**src/rtl/la_scanctrl_pkg.sv**
```systemverilog
// Shared types for the scan-chain driver: FSM state encoding.
package la_scanctrl_pkg;

   typedef enum logic [2:0] {
      S_IDLE,
      S_LOAD,
      S_CAPTURE,
      S_UNLOAD,
      S_DONE
   } scan_state_t;

endpackage

```
**src/rtl/la_scanshift.sv**
```systemverilog
// N-bit shift register with parallel load, MSB-ward serial shift-in from the LSB,
// and parallel out (MSB doubles as serial out).
module la_scanshift #(
   parameter int unsigned N = 8
) (
   input  logic         clk,
   input  logic         nreset,
   input  logic         load,
   input  logic [N-1:0] pdata,
   input  logic         shift,
   input  logic         sin,
   output logic [N-1:0] q
);

   logic [N-1:0] shifted;

   // A one-bit register has no upper bits to keep, so a shift is a plain load of sin.
   if (N == 1) begin : g_one
      assign shifted = sin;
   end else begin : g_many
      assign shifted = {q[N-2:0], sin};
   end

   always_ff @(posedge clk or negedge nreset) begin
      if (!nreset) begin
         q <= '0;
      end else if (load) begin
         q <= pdata;
      end else if (shift) begin
         q <= shifted;
      end
   end

endmodule

```
**src/rtl/la_scanctrl.sv**
```systemverilog
// Scan-chain driver: loads a parallel pattern into an external N-flop chain,
// pulses one capture cycle, then unloads and presents the captured response.
module la_scanctrl
   import la_scanctrl_pkg::*;
#(
   parameter int unsigned N    = 8,
   parameter string       PROP = "DEFAULT"
) (
   input  logic         clk,
   input  logic         nreset,
   input  logic         start,
   input  logic [N-1:0] pattern,
   output logic         ready,
   output logic         se,
   output logic         si,
   input  logic         so,
   output logic         done,
   output logic [N-1:0] response
);

   localparam int unsigned CW = $clog2(N + 1);

   scan_state_t   state_q, state_d;
   logic [CW-1:0] cnt_q, cnt_d;
   logic          tx_load, tx_shift, rx_shift;
   logic [N-1:0]  tx_q;
   logic          ready_q, se_q, done_q;
   logic          unused_ok;

   // tx shifts zeros in behind the pattern, so si falls to 0 on its own after LOAD.
   la_scanshift #(.N(N)) u_tx (
      .clk    (clk),
      .nreset (nreset),
      .load   (tx_load),
      .pdata  (pattern),
      .shift  (tx_shift),
      .sin    (1'b0),
      .q      (tx_q)
   );

   la_scanshift #(.N(N)) u_rx (
      .clk    (clk),
      .nreset (nreset),
      .load   (1'b0),
      .pdata  ('0),
      .shift  (rx_shift),
      .sin    (so),
      .q      (response)
   );

   always_ff @(posedge clk or negedge nreset) begin
      if (!nreset) begin
         state_q <= S_IDLE;
         cnt_q   <= '0;
      end else begin
         state_q <= state_d;
         cnt_q   <= cnt_d;
      end
   end

   always_comb begin
      state_d  = state_q;
      cnt_d    = cnt_q;
      tx_load  = 1'b0;
      tx_shift = 1'b0;
      rx_shift = 1'b0;
      unique case (state_q)
         S_IDLE: begin
            if (start) begin
               state_d = S_LOAD;
               cnt_d   = CW'(N);
               tx_load = 1'b1;
            end
         end
         S_LOAD: begin
            tx_shift = 1'b1;
            cnt_d    = cnt_q - CW'(1);
            if (cnt_q == CW'(1)) state_d = S_CAPTURE;
         end
         S_CAPTURE: begin
            cnt_d   = CW'(N);
            state_d = S_UNLOAD;
         end
         S_UNLOAD: begin
            rx_shift = 1'b1;
            cnt_d    = cnt_q - CW'(1);
            if (cnt_q == CW'(1)) state_d = S_DONE;
         end
         S_DONE: begin
            state_d = S_IDLE;
         end
         default: begin
            state_d = S_IDLE;
         end
      endcase
   end

   // Outputs are registered from the next state so they line up with the state itself.
   always_ff @(posedge clk or negedge nreset) begin
      if (!nreset) begin
         ready_q <= 1'b1;
         se_q    <= 1'b0;
         done_q  <= 1'b0;
      end else begin
         ready_q <= (state_d == S_IDLE);
         se_q    <= (state_d == S_LOAD) || (state_d == S_UNLOAD);
         done_q  <= (state_d == S_DONE);
      end
   end

   assign ready = ready_q;
   assign se    = se_q;
   assign done  = done_q;
   assign si    = tx_q[N-1];

   assign unused_ok = (PROP != "") ^ (^tx_q);

endmodule

```
**config.mk**
```make
export PLATFORM = ihp-sg13g2
export DESIGN_NAME = la_scanctrl
export DESIGN_NICKNAME = d
export VERILOG_FILES = /design/src/rtl/la_scanctrl_pkg.sv /design/src/rtl/la_scanshift.sv /design/src/rtl/la_scanctrl.sv
export SDC_FILE = /design/constraint.sdc
export NUM_CORES = 1
export LEC_CHECK = 0
export BUFFER_PORTS_ARGS = -buffer_cell sg13g2_buf_2
export CAP_MARGIN = 20
export CORE_AREA = 18 18 81 84
export DETAILED_ROUTE_END_ITERATION = 10
export DIE_AREA = 0 0 99 102
export HOLD_SLACK_MARGIN = 0.02
export MAX_ROUTING_LAYER = Metal4
export PLACE_DENSITY = 0.89
export SETUP_SLACK_MARGIN = 0.05
export SYNTH_ARGS = -nofsm -noshare
export SYNTH_HDL_FRONTEND = slang
export SYNTH_SLANG_ARGS = --single-unit
export TNS_END_PERCENT = 5
```
**constraint.sdc**
```tcl
create_clock -name clk -period 1.86 [get_ports clk]
set_input_delay 0.279 -clock clk [delete_from_list [all_inputs] [get_ports clk]]
set_output_delay 0.279 -clock clk [all_outputs]
set_load 0.01 [all_outputs]
```
; ---- After elaboration in Yosys (flattened, before gate mapping)
; Index checks and enable logic that the tools add are counted.
[totals]
out_inout_bits = 12
wordCells = 35
register_bits = 26
in_bits = 12
[classes]
n_reduce_logical = 7
eq_ne = 8
add_sub_neg = 1
mux = 12
[ops]
columns = operator, count
row1 = 8-bit two-way mux, 2
row2 = 3-bit one-hot mux with 4 select lines, 1
row3 = 4-bit one-hot mux with 3 select lines, 1
row4 = 3-bit by 2-bit equality test with 1-bit output (second input constant), 3
row5 = 3-bit two-way mux, 3
row6 = 3-bit by 1-bit equality test with 1-bit output (second input constant), 2
row7 = 3-bit logical NOT, 2
row8 = 4-bit by 1-bit equality test with 1-bit output (second input constant), 1
row9 = 1-bit two-way mux, 4
row10 = 4-bit two-way mux, 1
row11 = 4-bit by 1-bit subtractor with 4-bit output (second input constant), 1
row12 = 3-bit equality test (second input constant), 1
row13 = 3-bit nonzero test, 1
row14 = 2-bit != test (second input constant), 1
row15 = 2-bit AND reduction, 1
row16 = 2-bit nonzero test, 1
row17 = 2-bit OR reduction, 1
row18 = 1-bit logical OR, 1

; ---- Logic depth before layout (Yosys ltp)
; Gate-level depths: netlist (run 1).
[depth]
ltp_word = 5
depth_mapped = 5
mapped_depth_nobuf = 3

; ---- Modules after synthesis
; Synthesis (run 1) repeated with hierarchy kept, for this count alone.
[unflattened]
hier_cells = 95
area_unflattened_um2 = 2195.4
[modules_own_cells]
columns = mod, area_each_um2, n_inst, cells_each, seq_area_each_um2
row1 = la_scanshift, 736.6, 2, 26, 391.9
row2 = la_scanctrl, 722.1, 1, 43, 391.9

; ---- Worst setup path after synthesis (run 1)
; No wires, ideal clock.
[synth_path]
kind = register to register
from = register se (netlist name)
to = register u_rx.q[0]
slack_ns = 0.985
arrival_time_ns = 0.757
path_stages_with_launch = 5
setup_ns = 0.118
n_path_buf = 1
cell_sequence = dfrbpq_1 nor2b_2 buf_8 nand2_2 mux2_1
[synth_lines]
columns = item, line_no
row1 = to (signal assigned), la_scanshift.sv:28  ; q <= pdata;
row2 = to (signal assigned), la_scanshift.sv:30  ; q <= shifted;
row3 = to (decl), la_scanshift.sv:12  ; output logic [N-1:0] q

; ---- Worst setup path in the final report (run 1)
[layout_path]
from = register state_q[1]
to = register u_tx.q[3]
[layout_between]
elab_chain_cells = 3
word_cells_on_any_way = 6
classes_between = eq/ne (1) / mux (3) / reduce/logical (2)
[layout_rtl]
columns = item, line_no
row1 = from (decl), la_scanctrl.sv:23  ; scan_state_t state_q, state_d;
row2 = from (signal assigned), la_scanctrl.sv:56  ; state_q <= state_d;
row3 = 3-bit by 1-bit equality test with 1-bit output or 3-bit logical NOT (tied branches), la_scanctrl.sv:67  ; unique case (state_q)
row4 = 1-bit two-way mux, la_scanctrl.sv:67
row5 = 2-bit nonzero test (no line) or 8-bit two-way mux (tied branches), -
row6 = to (signal assigned), la_scanshift.sv:28
row7 = to (signal assigned), la_scanshift.sv:30
row8 = to (decl), la_scanshift.sv:12
; Parallel ways exist; a longest one is shown, timed or not.
; A chain may end at the register's enable or synchronous reset.

==> run summary, run 1 <==
number of max-cap violations -> 0
simple-gate share of the synthesized area -> 20.1%
Mapped Nets -> 121
worst slew pin tran -> 344 ps
clk_skew -> 7.46 ps
Synth cell types -> 22
tap cell count -> 0
Post CTS Setup Buffer Count -> 0
die area -> 0.0101 mm2
site row count -> 17
cell area after synthesis -> 0.00215 mm2
gr ovfl total -> 0
Synth area leader -> dfrbpq_1
CP max stage delay -> 230 ps
Setup TNS -> 0 ps
initial core utilization -> 53.7%
Sinks on Clock Net -> 24
critical path type -> reg -> reg
Clock Pin Slew Worst Setup and Hold Paths -> 70 ps
crit path capture type -> flip-flop
H-tree depth -> 2
total track usage -> 7.19%
Wirelength per Cell -> 25.2 um
Root Buffer -> buf_2
largest family of logic cells by synthesized area -> simple AND/OR/NAND/NOR gates
Top Family by Delay on Critical Path -> buffers and inverters
Antenna Violating Nets Remaining -> 0
Seq/Total Area, Yosys -> 54.6%
clock tree buffer depth -> 2
Reg2Reg Depth -> 5
vias per inst -> 6.50
Die H -> 102 um
Placed Instances -> 137
Final Routed Wirelength -> 3.58 mm
Peak Freq -> 877 MHz
Multi-input gate area -> 811 um2
Fin. Hold Viols -> 0
unrepaired setup endpoints after global routing -> no
Period Utilization, post-route -> 61.3%
crit path max-delay cell type -> dfrbpq_1
Post-DP HPWL -> 2.82 mm
DRT Pass-1 Iters -> 4
Core Region -> 0.00401 mm2
xor/xnor share of the synthesized area -> 0%
Final setup viols -> 0
Tmin final -> 1140 ps
number of diodes -> 0
final cell utilization of the core -> 59.5%
pins over their fanout limit -> 0
Non-Filler Cell Area, Final -> 0.00238 mm2
status -> finished clean
CP startpoint -> state_q[1]
largest net degree at the start of global routing -> 9
Total Power -> 1.78 mW
# fillers -> 225
Cells after Synth -> 109
commonest cells in the netlist -> dfrbpq_1 (24), inv_1 (13), mux2_1 (11)
final std cells w/o fill -> 142
Seq cells post-synth -> 24
pins over their slew limit -> 0
Synth area leaders -> dfrbpq_1 (55%), mux2_1 (9.3%), a221oi_1 (5.4%)
crit path cell chain -> buf_1, nor2_2, buf_1, a221oi_1, or3_1
syn avg cell area -> 19.7 um2
Placement Cell Area -> 0.00234 mm2
DR iter-0 viols -> 56
total CTS buffers -> 5
routed vias -> 923
Leak -> 112 nW
yosys warns -> 1
# DRC -> 0
IO Count -> 24
most numerous cell in the Yosys netlist -> dfrbpq_1
mux cell area share after synthesis -> 9.27%
Startpoint Class -> flip-flop
R2R Setup Slk -> 720 ps
vias in the first global route -> 922
initial antenna violation count -> 0
post-synth top area share -> 54.6%
end point of the critical path -> u_tx.q[3]
ratio of cells with drive above 1 in the final layout -> 22.5%
Compound-Gate Fraction of Synth Area -> 8.35%
total area of sequential cells -> 0.00118 mm2
global-route wire length before repair -> 5.80 mm
Die X -> 99 um
predominant post-synthesis flop cell -> dfrbpq_1
post-cts repair resize count -> 0
Skew-Pair Late Insertion Delay -> 200 ps
Reg2Reg Launch Point -> state_q[1]
Final nets -> 156
Port Buffer Count -> 23
crit path DAT -> 1220 ps
# hold bufs at CTS -> 0
CTS tree -> done
relative slew slack -> 86.3%
CP dominant cell by count -> buf_1
worst-path fanout max -> 8
worst hold path class -> in -> reg
pwr dens -> 745 mW/mm2
peak supply drop -> 2680 uV
CP required -> 1940 ps
reg2reg end -> u_tx.q[3]
CP Depth -> 5
Final GP Congestion -> 0.597
area growth from synthesis to layout -> 10.8%
Worst Path Buf+Inv -> 2
[per-stage QoR]
stage               setup slack, ps  hold WS [ps]
detailed placement              719           313
global route                    655           245
finish                          720           273
floorplan                       985           300
global placement                775           309
CTS                             744           267
[kinds of logic (layout without fill, tap and decap cells)]
family / Yosys count / after routing
flops: 24 / 24
buf+inv: 18 / 51
simple gates: 41 / 41
mux: 11 / 11
compound gates: 15 / 15
[report_power, final]
group	switching, mW	internal [mW]
clock	0.0998	0.0539
combinational	0.267	0.281
sequential	0.101	0.973
[cells in the final DEF (no fill, tap or decap)]
cell,Yosys,layout
and3_1,7,7
and2_1,1,1
dfrbpq_1,24,24
nand2_1,2,2
nand2_2,1,1
mux2_1,11,11
buf_2,1,28
nor2b_1,1,1
or2_1,1,1
nor4_1,3,3
nand2b_1,1,1
a21oi_1,2,2
nor2_1,4,4
nor2b_2,2,2
buf_1,0,10
nor2_2,1,1
nor3_1,9,9
or3_1,8,8
a221oi_1,8,8
inv_1,13,13
o21ai_1,5,5
[flip-flops by register name (all words and copies together) (netlist names)]
register	cells
done	1
se	1
state_q	1
u_rx.q	8
ready	1
u_tx.q	8
cnt_q	4
[how the worst min path moves through the flow]
stage | start | end | slack, ps | depth (start not counted)
floorplan | cnt_q[2] | cnt_q[2] | 300 | 2
global placement | u_rx.q[7] | u_rx.q[7] | 310 | 1
detailed placement | u_rx.q[7] | u_rx.q[7] | 310 | 1
CTS | nreset | u_tx.q[5] | 270 | 1
global route | so | u_rx.q[0] | 240 | 2
finish | so | u_rx.q[0] | 270 | 2
[layer usage]
metal / vias to the layer above / global-route usage [%] / share of wire (%) / wire (um)
Metal1: 472 / - / - / -
Metal2: 420 / 13.5 / 54 / 1940
Metal3: 31 / 7.88 / 44 / 1570
Metal4: 0 / 0 / 1.7 / 61
Metal5: - / - / 0 / 0
[area by class of cell]
cell class | count | area share (%)
Multi-Input combinational cell | 67 | 34.0
Clock buffer | 5 | 1.90
Timing Repair Buffer | 33 | 11.8
Sequential cell | 24 | 49.3
Inverter | 13 | 2.97
No activity file was read; power rests on OpenSTA's default activity.
==> inputs of run 2 (changes only) <==
--- a/config.mk
+++ b/config.mk
@@ -5,14 +5,14 @@
 export SDC_FILE = /design/constraint.sdc
 export NUM_CORES = 1
 export LEC_CHECK = 0
+export ABC_AREA = 1
 export BUFFER_PORTS_ARGS = -buffer_cell sg13g2_buf_2
 export CAP_MARGIN = 20
-export CORE_AREA = 18 18 81 84
+export CORE_UTILIZATION = 48
 export DETAILED_ROUTE_END_ITERATION = 10
-export DIE_AREA = 0 0 99 102
 export HOLD_SLACK_MARGIN = 0.02
 export MAX_ROUTING_LAYER = Metal4
-export PLACE_DENSITY = 0.89
+export PLACE_DENSITY = 0.84
 export SETUP_SLACK_MARGIN = 0.05
 export SYNTH_ARGS = -nofsm -noshare
 export SYNTH_HDL_FRONTEND = slang
==> constraint.sdc (replaced) <==
create_clock -name clk -period 1 [get_ports clk]
set_input_delay 0.15 -clock clk [delete_from_list [all_inputs] [get_ports clk]]
set_output_delay 0.15 -clock clk [all_outputs]
set_load 0.01 [all_outputs]
==> run summary, run 2 <==
Metal3 WL -> 1.24 mm
Port Buffer Count -> 23
tap cell count -> 0
Die X -> 99.0 um
# fillers -> 207
Synth cell types -> 18
yosys warns -> 1
DR iter-0 viols -> 58
Wirelength per Cell -> 21.3 um
syn avg cell area -> 17.0 um2
Final WS setup -> 106 ps
status -> finished clean
Core Region -> 0.00383 mm2
Fin. Hold Viols -> 0
Antenna Violating Nets Remaining -> 0
Period Utilization, post-route -> 89.4%
Reg2Reg Launch Point -> done
Sinks on Clock Net -> 24
crit path cell chain -> nor2_2, nand2_2, nor2_2, buf_1, a21oi_1, nand2_1
CP max stage delay -> 250 ps
ratio of cells with drive above 1 in the final layout -> 24.7%
initial antenna violation count -> 0
CP startpoint -> done
routed vias -> 850
Clock Pin Slew Worst Setup and Hold Paths -> 70 ps
initial core utilization -> 51.3%
H-tree depth -> 2
end point of the critical path -> u_tx.q[5]
most frequent cells in the layout -> nand2_1 (32), buf_2 (28), dfrbpq_1 (23)
Final setup viols -> 0
peak supply drop -> 25700 uV
IO Count -> 24
Startpoint Class -> flip-flop
pins over their fanout limit -> 0
total track usage -> 7.21%
pins over their slew limit -> 0
post-synth top area share -> 59.8%
CTS tree -> done
total CTS buffers -> 5
crit path max-delay cell type -> dfrbpq_1
largest net degree at the start of global routing -> 9
Worst Path Buf+Inv -> 1
global-route wire length before repair -> 5.28 mm
Top Family by Delay on Critical Path -> simple AND/OR/NAND/NOR gates
commonest non-fill, non-tap cell in the layout -> nand2_1
clk_skew -> 5.72 ps
Seq cells post-synth -> 24
reg2reg end -> u_tx.q[5]
WL Metal4 -> 87 um
Seq/Total Area, Yosys -> 59.8%
pre-CTS setup slack -> 108 ps
Root Buffer -> buf_2
number of max-cap violations -> 0
R2R Setup Slk -> 110 ps
# DRC -> 0
Final nets -> 168
pwr dens -> 1490 mW/mm2
Final Routed Wirelength -> 3.28 mm
commonest cells in the netlist -> nand2_1 (32), dfrbpq_1 (24), a21oi_1 (11)
CP dominant cell by count -> nor2_2
most numerous cell in the Yosys netlist -> nand2_1
Reg2Reg Depth -> 6
Post-DP HPWL -> 2.64 mm
Peak Freq -> 1120 MHz
Synth area leader -> dfrbpq_1
worst hold path class -> in -> reg
crit path capture type -> flip-flop
area growth from synthesis to layout -> 16.7%
# hold bufs at CTS -> 0
final cell utilization of the core -> 59.9%
CP required -> 1080 ps
DRT Pass-1 Iters -> 4
vias in the first global route -> 869
Leak -> 107 nW
Die H -> 99.0 um
crit path DAT -> 970 ps
Top Registers -> u_rx.q x8, u_tx.q x8, cnt_q x4
number of diodes -> 0
worst slew pin tran -> 222 ps
Setup TNS -> 0 ps
gr ovfl total -> 0
Cells after Synth -> 116
Final GP Congestion -> 0.582
Tmin final -> 894 ps
relative slew slack -> 91.1%
unrepaired setup endpoints after global routing -> no
wl on Metal2 -> 1.95 mm
site row count -> 16
critical path type -> reg -> reg
CP Depth -> 6
worst-path fanout max -> 6
die area -> 0.00980 mm2
Synth area leaders -> dfrbpq_1 (60%), nand2_1 (12%), a21oi_1 (5.1%)
clock tree buffer depth -> 2
predominant post-synthesis flop cell -> dfrbpq_1
Skew-Pair Late Insertion Delay -> 190 ps
vias per inst -> 5.52
cell area after synthesis -> 0.00197 mm2
Mapped Nets -> 128
run 2: changes by cell type after synthesis, moves of 6 or more:
cell,change
a21oi_1,+9
a221oi_1,-8
and2_1,+6
and3_1,-7
mux2_1,-7
nand2_1,+30
nor3_1,-8
or3_1,-8
run 2: stage by stage:
step	std cells	power (mW)	hold WS, ps	instance area [um2]
after floorplan	116	2.75	247	1970
after global placement	145	3.07	278	2220
after detailed placement	145	3.15	285	2220
after CTS	150	3.42	118	2260
after global routing	154	3.63	98.2	2300
final	154	3.41	130	2300
run 2: kinds of logic after synthesis:
group                     share of synthesized area, %
AOI/OAI and AO/OA                                 7.38
xor gates and xnor gates                         0.738
buffers and inverters                             3.87
DFF                                               59.8
muxes                                             3.69
and+or+nand+nor                                   24.5
run 2: final cells by class:
cell class | count | area, um2 | share of cell area [%]
inverter | 11 | 61.7 | 2.69
timing repair buffer | 34 | 296 | 12.9
clock buffer | 5 | 45.4 | 1.98
multi-input combinational | 80 | 715 | 31.1
sequential | 24 | 1180 | 51.3
run 2: how the worst min path moves through the flow:
stage / from / cells after the start / endpoint / slack [ps]
2_1_floorplan: nreset / 0 / cnt_q[0] / 250
3_3_place_gp: u_tx.q[0] / 2 / u_tx.q[0] / 280
3_5_place_dp: cnt_q[3] / 2 / cnt_q[3] / 280
4_1_cts: so / 3 / u_rx.q[0] / 120
5_1_grt: so / 3 / u_rx.q[0] / 100
6_report: pattern[0] / 3 / u_tx.q[0] / 130
run 2: per-layer routing:
metal / share of wire (%) / vias to the layer above / global-route usage, %
Metal2: 59 / 365 / 14.7
Metal4: 2.7 / 0 / 0
Metal1: - / 465 / -
Metal3: 38 / 20 / 6.98
Metal5: 0 / - / -
run 2: report_power, final:
part | total (mW) | internal, mW | switching, mW
clock network | 0.281 | 0.100 | 0.181
logic | 1.06 | 0.502 | 0.554
registers | 2.08 | 1.89 | 0.187
total | 3.41 | 2.49 | 0.922
run 2: worst register-to-register path, stage by stage, from the launching register on:
cell      delay (ps)
dfrbpq_1         250
nor2_2           100
nand2_2           60
nor2_2           110
buf_1            130
a21oi_1           80
nand2_1           40
run 2: what timing repair did:
action                                 in CTS  in global routing
gates resized for setup                     0                  1
endpoints found under the hold margin       0                  0
setup buffers                               0                  4
setup endpoints to repair                   0                  8
